**src/rtl/rgb_sinp_decode.sv**
```systemverilog
`default_nettype none
// ============================================================================
// Module   : rgb_sinp_decode
// Brief    : WS2812B-style input decoder: high-pulse width -> bit, long
//            stable level -> stream reset, each event as a 2-clock strobe.
// Revision : 1.0 - initial release
// ============================================================================
module rgb_sinp_decode #(
  parameter int THRESH_CLKS   = 58,
  parameter int MIN_HIGH_CLKS = 10,
  parameter int RESET_CLKS    = 4800,
  parameter int CW            = 13
) (
  input  logic clk,
  input  logic rst,
  input  logic din,
  output logic strobe,
  output logic sbit_value,
  output logic stream_reset,
  output logic glitch
);

  localparam logic [CW-1:0] C_THRESH   = CW'(THRESH_CLKS);
  localparam logic [CW-1:0] C_MIN_HIGH = CW'(MIN_HIGH_CLKS);
  localparam logic [CW-1:0] C_RST_M2   = CW'(RESET_CLKS - 2);
  localparam logic [CW-1:0] C_ONE      = CW'(1);
  localparam logic [1:0]    C_SETTLED  = 2'd3;

  logic          r_sync1;
  logic          r_din_s;
  logic          r_prev;
  logic [CW-1:0] r_hi_cnt;
  logic [CW-1:0] r_stable_cnt;
  logic          r_reset_sent;
  logic [1:0]    r_settle;
  logic          r_strobe_hold;

  logic w_edge;
  logic w_rise;
  logic w_fall;
  logic w_settled;
  logic w_bit_evt;
  logic w_glitch_evt;
  logic w_rst_evt;

  assign w_edge       = r_din_s ^ r_prev;
  assign w_rise       = w_edge & r_din_s;
  assign w_fall       = w_edge & ~r_din_s;
  assign w_settled    = (r_settle == C_SETTLED);
  assign w_bit_evt    = w_fall & ~r_reset_sent & (r_hi_cnt >= C_MIN_HIGH);
  assign w_glitch_evt = w_fall & ~r_reset_sent & (r_hi_cnt < C_MIN_HIGH);
  assign w_rst_evt    = ~w_edge & ~r_reset_sent & w_settled &
                        (r_stable_cnt == C_RST_M2);

  always_ff @(posedge clk) begin
    if (rst) begin
      r_sync1       <= 1'b0;
      r_din_s       <= 1'b0;
      r_prev        <= 1'b0;
      r_hi_cnt      <= '0;
      r_stable_cnt  <= '0;
      r_reset_sent  <= 1'b0;
      r_settle      <= 2'd0;
      r_strobe_hold <= 1'b0;
      strobe        <= 1'b0;
      sbit_value    <= 1'b0;
      stream_reset  <= 1'b0;
      glitch        <= 1'b0;
    end else begin
      r_sync1 <= din;
      r_din_s <= r_sync1;
      r_prev  <= r_din_s;

      if (!w_settled)
        r_settle <= r_settle + 2'd1;

      if (w_rise)
        r_hi_cnt <= C_ONE;
      else if (r_din_s && !w_edge && !(&r_hi_cnt))
        r_hi_cnt <= r_hi_cnt + C_ONE;

      // Deassertion of rst is treated like a level edge once the
      // synchroniser has filled, so the post-reset stream reset lands
      // at the same offset as one following a real edge.
      if (w_edge || !w_settled)
        r_stable_cnt <= '0;
      else if (!(&r_stable_cnt))
        r_stable_cnt <= r_stable_cnt + C_ONE;

      if (w_edge)
        r_reset_sent <= 1'b0;
      else if (w_rst_evt)
        r_reset_sent <= 1'b1;

      glitch <= w_glitch_evt;

      if (w_bit_evt) begin
        sbit_value    <= (r_hi_cnt >= C_THRESH);
        stream_reset  <= 1'b0;
        strobe        <= 1'b1;
        r_strobe_hold <= 1'b1;
      end else if (w_rst_evt) begin
        stream_reset  <= 1'b1;
        strobe        <= 1'b1;
        r_strobe_hold <= 1'b1;
      end else begin
        strobe        <= r_strobe_hold;
        r_strobe_hold <= 1'b0;
      end
    end
  end

endmodule
`default_nettype wire

```
**config.mk**
```make
export PLATFORM = ihp-sg13g2
export DESIGN_NAME = rgb_sinp_decode
export DESIGN_NICKNAME = d
export VERILOG_FILES = /design/src/rtl/rgb_sinp_decode.sv
export SDC_FILE = /design/constraint.sdc
export NUM_CORES = 1
export LEC_CHECK = 0
export ABC_CLOCK_PERIOD_IN_PS = 2400
export BUFFER_PORTS_ARGS = -buffer_cell sg13g2_buf_1
export CORE_MARGIN = 18
export CORE_UTILIZATION = 31
export DETAILED_ROUTE_END_ITERATION = 7
export PLACE_DENSITY_LB_ADDON = 0.1
export SLEW_MARGIN = 20
export SYNTH_ARGS = -nofsm -noshare
export SYNTH_HDL_FRONTEND = slang
export SYNTH_SLANG_ARGS = --single-unit
```
**constraint.sdc**
```tcl
create_clock -name clk -period 2.4 [get_ports clk]
set_clock_uncertainty 0.15 [all_clocks]
set_input_delay 0.12 -clock clk [delete_from_list [all_inputs] [get_ports clk]]
set_output_delay 0.12 -clock clk [all_outputs]
set_load 0.1 [all_outputs]
```
==> metrics.md, run 1 <==
| Metric | Value |
|---|---|
| Crit path DAT | `1360 ps` |
| Ant diodes | `0` |
| H-tree Lvls | `3` |
| FF-to-FF path depth | `4` |
| Post-synthesis sequential area ratio | `0.5377` |
| Power share of the clock group | `0.246` |
| Core Area | `10580 µm²` |
| Final setup viols | `0` |
| Flop pwr share | `0.732` |
| Final WL | `4.934 mm` |
| Clock Latency Late Sink | `230 ps` |
| Hold Crit Depth | `1` |
| Worst IR drop on VDD | `1.781 mV` |
| Total gr overflow | `0` |
| Post-DP HPWL | `3.619 mm` |
| Clock Sinks | `37` |
| P_int | `0.9881 mW` |
| Ports | `7` |
| Worst setup EP type | `flop` |
| Final Hold Fails | `0` |
| GR Util Metal3 | `0.06991` |
| Wire length per cell | `19.20 µm` |
| Overall power | `1.151 mW` |
| Clk root buf | `buf_4` |
| Power per Cell Area | `299.0 nW/µm²` |
| MaxCap Viol Count | `0` |
| Mapped Area | `3371 µm²` |
| Die height | `140.3 µm` |
| DR vias | `1497` |
| All-Layer GR Usage | `0.03844` |
| Net Switching | `0.1621 mW` |
| CTS tree | `done` |
| Unrepaired setup endpoints after global routing | `false` |
| Metal2 GRT Util | `0.08530` |
| Min Tclk post-route | `1396 ps` |
| Pins over their slew limit | `0` |
| Flops & latches, synth | `37` |
| Vias per inst | `5.825` |
| Max Root-Sink Buffers | `2` |
| Distinct cells, synth | `25` |
| Actual slew at the worst max-slew pin | `495.1 ps` |
| Fmax | `0.7161 GHz` |
| Die area | `19680 µm²` |
| Cells after synthesis | `202` |
| Largest net degree at the start of global routing | `9` |
| # nets final | `259` |
| P&R area growth vs syn | `14.15%` |
| Dpl cells | `242` |
| Sw frac | `0.1409` |
| First-pass iteration count of the detailed router | `4` |
| Slew margin rel. | `0.8025` |
| Placer Congestion | `0.4509` |
| GR peak layer | `Metal2` |
| # rows | `27` |
| Pleak | `430.4 nW` |
| Fin crit share | `0.5819` |
| Fillers | `681` |
| Part of the power in combinational logic | `0.022` |
| Initial antenna violation count | `0` |
| Fin Setup TNS | `0 ps` |
| Status | `finished, final reports clean` |
| Buffers on Ports | `6` |
| Initial DRC count | `76` |
| Metal4 usage | `0` |
| First-pass GRT wire length | `8.323 mm` |
| Fin util | `0.3637` |
| CP Class | `flop to flop` |
| Post-CTS Setup Bufs | `0` |
| Initial Util | `0.3186` |
| Vias in the first global route | `1515` |
| TAP cells | `0` |
| Horiz. Die Dim | `140.3 µm` |
| Hold/Removal Path Class | `flop to flop` |
| Share of cells above drive strength 1 | `0.03502` |
| CP Max Fanout | `7` |
| Clock transition at path regs | `40 ps` |
| Cell Count, Final, Fillers Out | `257` |
| Final ANT Viol Nets | `0` |
| Total CTS buffers | `9` |
| Worst Setup Start Kind | `flop` |
| Ys Warns | `1` |
| Mapped Avg Cell Area | `16.69 µm²` |
| WP data required | `2360 ps` |
| Max-fanout violation count | `0` |
| # DRC | `0` |
-- through the flow --
stage	setup slack (ps)	hold WS, ps	instance area (µm²)
floorplan	1130	60.13	3632
global placement	1002	102.4	3652
detailed placement	1006	102.0	3652
CTS	989.8	114.1	3848
global route	857.8	117.9	3848
finish	1004	112.4	3848
-- cells in the mapped netlist --
master / count / area, µm²
and3_1: 2 / 25.40
nand3_1: 8 / 72.58
nor3_1: 13 / 117.9
and2_1: 9 / 81.65
tiehi: 1 / 7.258
nand2_1: 7 / 50.80
dfrbpq_1: 37 / 1813
a221oi_1: 4 / 58.06
nor4_1: 6 / 65.32
nand2b_1: 5 / 45.36
and4_1: 7 / 101.6
mux2_1: 3 / 54.43
buf_2: 1 / 9.072
o21ai_1: 12 / 108.9
or3_1: 5 / 63.50
or2_1: 4 / 36.29
buf_1: 5 / 36.29
a21oi_1: 26 / 235.9
nand4_1: 8 / 87.09
or4_1: 2 / 29.03
nor2_1: 16 / 116.1
buf_4: 1 / 14.52
inv_1: 12 / 65.32
nand3b_1: 1 / 12.70
nor2b_1: 7 / 63.50
-- layout by cell type, fill, tap and decap left out, types with 7 or more instances in the layout --
cell and instances:
dfrbpq_1 37, and2_1 9, buf_4 9, tiehi 37
nand3_1 8, buf_1 11, nand2_1 7, nor2_1 16
o21ai_1 12, and4_1 7, inv_1 15, a21oi_1 26
nor3_1 13, nor2b_1 7, nand4_1 8
-- power by group through the flow --
stage | registers (mW) | logic, mW | clock network (mW)
6_report | 0.842 | 0.0253 | 0.283
5_1_grt | 0.841 | 0.0293 | 0.329
4_1_cts | 0.842 | 0.0252 | 0.297
3_5_place_dp | 0.852 | 0.0223 | 0
3_3_place_gp | 0.852 | 0.0224 | 0
2_1_floorplan | 0.852 | 0.0163 | 0
-- per-layer routing --
metal | vias up | wire (µm)
Metal2 | 664 | 2401
Metal3 | 8 | 2510
Metal1 | 825 | -
Metal5 | - | 0
Metal4 | 0 | 22
-- kinds of logic (layout without fill, tap and decap cells) --
logic type	count (synthesis)	after routing	synth area share
and+or+nand+nor	100	100	0.2874
DFF	37	37	0.5377
other	1	37	0.002153
buffers and inverters	19	38	0.03714
AOI/OAI and AO/OA	42	42	0.1195
muxes	3	3	0.01615
-- worst paths after layout --
| path | endpoint | start | slack [ps] |
|---|---|---|---|
| worst max-delay path | r_hi_cnt[11]$_SDFFE_PP0P_ | r_din_s$_SDFF_PP0_ | 1000 |
| worst min-delay path | r_din_s$_SDFF_PP0_ | r_sync1$_SDFF_PP0_ | 110 |
| worst max register to register | r_hi_cnt[11]$_SDFFE_PP0P_ | r_din_s$_SDFF_PP0_ | 1000 |
| worst min register to register | r_din_s$_SDFF_PP0_ | r_sync1$_SDFF_PP0_ | 110 |
-- worst max-delay path: stages, from the launching register on --
cell and delay, ps:
dfrbpq_1 240, nand4_1 310, nor4_1 330, or2_1 140
and3_1 110
-- flip-flops by register name, indices dropped and copies added, names as in the netlist --
register       cells
glitch             1
r_din_s            1
r_hi_cnt          13
r_prev             1
r_reset_sent       1
r_settle           2
r_stable_cnt      13
r_strobe_hold      1
r_sync1            1
sbit_value         1
stream_reset       1
strobe             1
-- repair_timing --
action | in CTS | in global routing
gates resized for setup | 0 | 0
hold endpoints to repair | 4 | 0
hold buffers | 3 | 0
-- layout make-up --
cell class | instances | area [µm²] | share of cell area
Multi-Input combinational cell | 145 | 1426 | 0.3706
Inverter | 12 | 65.32 | 0.01697
Clock inverter | 3 | 16.33 | 0.004243
Clock buffer | 9 | 130.6 | 0.03395
Sequential cell | 37 | 1813 | 0.4710
Tie cell | 37 | 268.5 | 0.06978
Timing Repair Buffer | 14 | 128.8 | 0.03347
Note: power is estimated with default switching activity, not from simulation.
==> run 2: changes to the inputs <==
Settings changed: ABC_AREA set to 1, ABC_CLOCK_PERIOD_IN_PS 2400 to 1250.
Clock period 2.4 ns to 1.25 ns, I/O delays scaled along.
==> run 2 against run 1 <==
Compared with the run above: register-to-register slack lost 1200 ps; largest power group unchanged; sequential power grew 92%; worst setup slack lost 1200 ps; die area grew 1.6%; critical path type unchanged; largest cell class unchanged; highest routed layer unchanged; the flow now finishes with violations (setup timing); count of clock-buffer cells in the layout grew 4; worst hold slack gained 0.72 ps; maximum frequency shrank 2.8%; final cell count grew 32%; sequential cell count is the same.
==> metrics.md, run 2 <==
| Metric | Value |
|---|---|
| Most frequent cells in the layout | `71 x buf_1, 37 x tiehi, 33 x dfrbpq_1` |
| Fin crit share | `1.149` |
| Initial antenna violation count | `0` |
| Mapped Avg Cell Area | `15.72 µm²` |
| Placer Congestion | `0.4355` |
| Largest cells by area after synthesis | `dfrbpq_1 53%, a21oi_1 7.4%, xnor2_1 6.7%, nand2_1 5.9%, nand4_1 5.1%` |
| Min Tclk post-route | `1437 ps` |
| Worst IR drop on VDD | `6.251 mV` |
| Fillers | `694` |
| Distinct cells, synth | `26` |
| CP Class | `flop to flop` |
| Critical R2R Launch | `r_hi_cnt[1]$_SDFFE_PP0P_` |
| Vias in the first global route | `1745` |
| Worst setup EP type | `flop` |
| TAP cells | `0` |
| Most frequent cell after synthesis | `dfrbpq_1` |
| Commonest non-fill, non-tap cell in the layout | `buf_1` |
| Die area | `19990 µm²` |
| Final Hold Fails | `0` |
| Crit path max-delay cell type | `dfrbpq_2` |
| Cell repeated most along the worst path | `nand2_1` |
| # DRC | `0` |
| Actual slew at the worst max-slew pin | `419.9 ps` |
| Overall power | `2.292 mW` |
| Post-synth top area share | `0.5263` |
| CTS tree | `done` |
| Max-fanout violation count | `0` |
| Fmax | `0.6960 GHz` |
| Crit path DAT | `1390 ps` |
| Post-DP HPWL | `4.281 mm` |
| Fin worst setup slack | `-186.9 ps` |
| Max Root-Sink Buffers | `2` |
| Buffers on Ports | `6` |
| Clock Sinks | `37` |
| DR vias | `1654` |
| Clock transition at path regs | `40 ps` |
| Violated checks | `setup timing` |
| Total CTS buffers | `9` |
| Hold/Removal Path Class | `flop to flop` |
| Yosys top cell by area | `dfrbpq_1` |
| Cell Area, Placed | `4208 µm²` |
| Slew margin rel. | `0.8326` |
| Pins over their slew limit | `0` |
| Finished Cell Area | `4607 µm²` |
| Initial DRC count | `63` |
| Initial Util | `0.3210` |
| Status | `complete, but fails checks` |
| Ant diodes | `0` |
| Post-synthesis sequential area ratio | `0.5263` |
| Primary FF master, synth | `dfrbpq_1` |
| Hold Startpoint | `r_sync1$_SDFF_PP0_` |
| Total gr overflow | `0` |
| Final ANT Viol Nets | `0` |
| Final setup viols | `26` |
| First-pass iteration count of the detailed router | `4` |
| Vias per inst | `4.893` |
| Worst Setup Start Kind | `flop` |
| Critical-path cell list | `nand2_2, nor3_2, nand4_1, nor3_2, nand4_1, buf_4, buf_1, nand2_1, nand2_1, nand2_1, a21oi_2` |
| WP data required | `1210 ps` |
| CP Max Fanout | `5` |
| Pleak | `392.9 nW` |
| Flops & latches, synth | `37` |
| Die height | `141.4 µm` |
| Buffers & Inverters on Critical Path | `2` |
| Slowest stage delay, CP | `190 ps` |
| P&R area growth vs syn | `33.77%` |
| Cells after synthesis | `219` |
| Share of cells above drive strength 1 | `0.1864` |
| Ports | `7` |
| Clock Latency Late Sink | `230 ps` |
| Ys Warns | `1` |
| Wire length per cell | `17.32 µm` |
| Commonest cells post-synth | `37 x dfrbpq_1, 28 x a21oi_1, 28 x nand2_1` |
| Worst setup path start | `r_hi_cnt[1]$_SDFFE_PP0P_` |
| H-tree Lvls | `3` |
| Crit-path leading delay family | `simple AND/OR/NAND/NOR gates` |
| All-Layer GR Usage | `0.04612` |
| Core Area | `10730 µm²` |
| Horiz. Die Dim | `141.4 µm` |
| Mapped Area | `3444 µm²` |
| # rows | `27` |
| First-pass GRT wire length | `10.08 mm` |
| # nets final | `336` |
| Final WL | `5.854 mm` |
| Unrepaired setup endpoints after global routing | `true` |
| Largest net degree at the start of global routing | `9` |
| Power per Cell Area | `497.5 nW/µm²` |
| Top flop regs | `r_hi_cnt x13, r_stable_cnt x13, r_settle x2` |
| MaxCap Viol Count | `0` |
| Clk root buf | `buf_4` |
==> run 2: cell count changes after synthesis, moves of 5 or more <==
| cell | change |
|---|---|
| and2_1 | -7 |
| and4_1 | -7 |
| inv_1 | +14 |
| nand2_1 | +21 |
| nand4_1 | +8 |
| nor3_1 | -5 |
| nor4_1 | -5 |
| o21ai_1 | -11 |
| xnor2_1 | +16 |
==> run 2: power by group <==
part           internal, mW  switching, mW  total (mW)
logic                0.0218         0.0496      0.0714
registers              1.61        0.00373        1.62
clock network         0.307          0.296       0.603
==> run 2: layer usage <==
metal / global-route usage / wire [µm] / up-vias
Metal2: 0.1165 / 3201 / 700
Metal5: 0 / 0 / -
Metal3: 0.07263 / 2595 / 12
Metal4: 0.0004679 / 57 / 0
Metal1: - / - / 942
==> run 2: final cells by class <==
class                      instances  area (µm²)  share of cell area
clock inverter                     3       16.33            0.003545
inverter                          28       165.1             0.03584
multi-input combinational        145        1555              0.3375
tie                               37       268.5             0.05829
clock buffer                      13       159.7             0.03466
timing repair buffer              75       622.3              0.1351
sequential                        37        1820              0.3950
==> run 2: repair_timing <==
action | CTS | global route
endpoints found under the setup margin | 28 | 32
pin swaps | 5 | 10
resized for setup | 9 | 15
endpoints found under the hold margin | 7 | 0
setup buffers | 11 | 5
hold buffers | 2 | 0
==> run 2: worst paths after layout <==
path | to | slack (ps) | cells past startpoint
worst min-delay path | r_din_s$_SDFF_PP0_ | 110 | 1
worst max register to register | r_hi_cnt[0]$_SDFFE_PP0P_ | -190 | 11
worst max-delay path | r_hi_cnt[0]$_SDFFE_PP0P_ | -190 | 11
worst min register to register | r_din_s$_SDFF_PP0_ | 110 | 1
==> run 2: cells by family after synthesis <==
| logic type | Yosys count | synth area share |
|---|---|---|
| AO/OA/AOI/OAI | 30 | 0.08008 |
| XOR/XNOR | 18 | 0.07587 |
| buffers and inverters | 36 | 0.06797 |
| flip-flops | 37 | 0.5263 |
| other | 1 | 0.002107 |
| AND/OR/NAND/NOR | 97 | 0.2476 |
==> run 2: worst register-to-register path, delay by kind of cell, from the launching register on <==
family,cells,stage delay (ps)
and+or+nand+nor,8,710
buffers and inverters,2,210
DFF,1,190
AOI/OAI and AO/OA,1,60
==> run 2: through the flow <==
| stage | cells | util | TNS, ps | hold slack [ps] | setup WS, ps |
|---|---|---|---|---|---|
| floorplan | 255 | - | -3481 | 2.628 | -212.1 |
| global placement | 309 | 0.3922 | -2298 | 61.84 | -154.5 |
| detailed placement | 309 | 0.3922 | -2918 | 65.97 | -151.7 |
| CTS | 337 | 0.4228 | -3898 | 115.8 | -183.2 |
| global route | 338 | 0.4294 | -6688 | 119.9 | -287.6 |
| finish | 338 | 0.4294 | -3782 | 113.1 | -186.9 |
==> run 3: changes to the inputs <==
Settings changed: GPL_TIMING_DRIVEN set to 0.
==> run 3 against run 2 <==
Compared with the run above: the flow still finishes with violations (setup timing); routed wire length decreased by 2.8%; global-route usage decreased by 0.22 points; combinational power increased by 3%; total power decreased by 0.90%; clock power decreased by 4.3%; register-to-register slack got worse by 30 ps; utilization increased by 0.41 points; critical path depth unchanged; final cell count decreased by 4.1%; design area increased by 0.95%; largest cell class unchanged; largest power group unchanged.
==> metrics.md, run 3 (synthesized netlist as in run 2, its figures left out) <==
| Metric | Value |
|---|---|
| Die area | `19990 µm²` |
| Largest net degree at the start of global routing | `9` |
| Unrepaired setup endpoints after global routing | `true` |
| Top flop regs | `r_hi_cnt x13, r_stable_cnt x13, r_settle x2` |
| Worst IR drop on VDD | `12.77 mV` |
| Clock Latency Late Sink | `230 ps` |
| Power share of the clock group | `0.254` |
| Wire length per cell | `17.56 µm` |
| # DRC | `0` |
| Fin Setup TNS | `-4703 ps` |
| R2R setup slack | `-220 ps` |
| Initial Util | `0.3210` |
| Fillers | `680` |
| Status | `complete, but fails checks` |
| CP Class | `flop to flop` |
| # rows | `27` |
| Fmax | `0.6806 GHz` |
| Buffers & Inverters on Critical Path | `4` |
| Fin util | `0.4335` |
| Min Tclk post-route | `1469 ps` |
| WP data required | `1210 ps` |
| Final WL | `5.690 mm` |
| Most frequent cells in the layout | `49 x buf_1, 37 x tiehi, 26 x dfrbpq_1` |
| Commonest non-fill, non-tap cell in the layout | `buf_1` |
| Power per Cell Area | `488.4 nW/µm²` |
| P_int | `1.928 mW` |
| Final Hold Fails | `0` |
| Die height | `141.4 µm` |
| Finished Cell Area | `4650 µm²` |
| Ports | `7` |
| Vias per inst | `4.910` |
| Horiz. Die Dim | `141.4 µm` |
| Final setup viols | `26` |
| Buffers on Ports | `6` |
| Net Switching | `0.3425 mW` |
| CP Max Fanout | `8` |
| Total gr overflow | `0` |
| Critical-path cell list | `inv_2, nor3_2, nand4_1, nor3_2, nand4_1, buf_4, buf_8, buf_16, nand4_1, nand2_1, nor2_2` |
| Clk root buf | `buf_4` |
| Core Area | `10730 µm²` |
| Hold/Removal Path Class | `flop to flop` |
| Total CTS buffers | `9` |
| TAP cells | `0` |
| Fin worst setup slack | `-219.4 ps` |
| Dpl cells | `268` |
| Max Root-Sink Buffers | `2` |
| DR vias | `1591` |
| Cell repeated most along the worst path | `nand4_1` |
| MaxCap Viol Count | `0` |
| Slew margin rel. | `0.8323` |
| Final ANT Viol Nets | `0` |
| Violated checks | `setup timing` |
| Crit path DAT | `1430 ps` |
| Ant diodes | `0` |
| Actual slew at the worst max-slew pin | `420.5 ps` |
| Pins over their slew limit | `0` |
| Cell Count, Final, Fillers Out | `324` |
| Sw frac | `0.1508` |
| Placer Congestion | `0.4355` |
| Post-DP HPWL | `3.832 mm` |
| CTS tree | `done` |
| H-tree Lvls | `3` |
| Vias in the first global route | `1657` |
| Clock transition at path regs | `40 ps` |
| Fin crit share | `1.175` |
| Crit path max-delay cell type | `dfrbpq_2` |
| All-Layer GR Usage | `0.04393` |
| Part of the power in combinational logic | `0.032` |
| P&R area growth vs syn | `35.04%` |
| First-pass GRT wire length | `9.633 mm` |
| Worst setup EP type | `flop` |
| Flop pwr share | `0.713` |
| Slowest stage delay, CP | `200 ps` |
| Initial DRC count | `80` |
| Pleak | `396.8 nW` |
| First-pass iteration count of the detailed router | `4` |
| # nets final | `324` |
| Max-fanout violation count | `0` |
| Worst Setup Start Kind | `flop` |
| Crit-path leading delay family | `simple AND/OR/NAND/NOR gates` |
| Initial antenna violation count | `0` |
| Cell Area, Placed | `3896 µm²` |
| Share of cells above drive strength 1 | `0.2623` |
| Clock Sinks | `37` |
==> run 3: cell count changes in the layout (fill, tap and decap cells not counted), sizes merged <==
| cell | delta |
|---|---|
| buf | -14 |
==> run 3: worst reg2reg max path, stage delays in order (launching register included) <==
cell      delay (ps)
dfrbpq_2         200
inv_2             50
nor3_2           120
nand4_1          160
nor3_2           140
nand4_1          120
buf_4            120
buf_8             80
buf_16            70
nand4_1           40
nand2_1           60
nor2_2            50
==> run 3: final timing paths <==
check                                           endpoint                      from  cells past startpoint
worst max-delay path            r_hi_cnt[6]$_SDFFE_PP0P_  r_hi_cnt[2]$_SDFFE_PP0P_                     11
worst min-delay path                  r_din_s$_SDFF_PP0_        r_sync1$_SDFF_PP0_                      1
worst max register to register  r_hi_cnt[6]$_SDFFE_PP0P_  r_hi_cnt[2]$_SDFFE_PP0P_                     11
worst min register to register        r_din_s$_SDFF_PP0_        r_sync1$_SDFF_PP0_                      1
==> run 3: layout make-up <==
cell class	instances	area, µm²	area share
Timing Repair Buffer	56	549.8	0.1182
Buffer	7	92.53	0.01990
Clock buffer	11	145.2	0.03121
Sequential cell	37	1833	0.3941
Multi-Input combinational cell	145	1569	0.3375
Clock inverter	3	16.33	0.003512
Tie cell	37	268.5	0.05774
Inverter	28	176.0	0.03785
==> run 3: metal layers <==
layer,GRT usage,wire length [µm],vias to the layer above
Metal1,-,-,923
Metal2,0.1146,3312,649
Metal3,0.06460,2239,19
Metal4,0.002808,139,0
Metal5,0,0,-
==> run 3: metrics by stage <==
stage          setup WS [ps]  total power [mW]  hold slack [ps]
3_5_place_dp          -567.9             1.698            61.13
3_3_place_gp          -492.1             1.696            62.88
6_report              -219.4             2.271            108.2
2_1_floorplan         -212.1             1.682            2.628
5_1_grt               -347.8             2.366            115.0
4_1_cts               -333.0             2.298            108.5
==> run 3: power by group through the flow <==
stage	clock, mW	combinational, mW	sequential, mW
detailed placement	0	0.0594	1.64
floorplan	0	0.0428	1.64
global placement	0	0.0576	1.64
global route	0.662	0.0848	1.62
finish	0.577	0.0732	1.62
CTS	0.606	0.0736	1.62
==> run 3: repair_timing <==
item                                    CTS  global route
gates resized for setup                  39            18
setup buffers                            43            10
pin swaps                                18            15
endpoints found under the setup margin   31            30
hold endpoints to repair                 10             0
hold buffers                              2             0
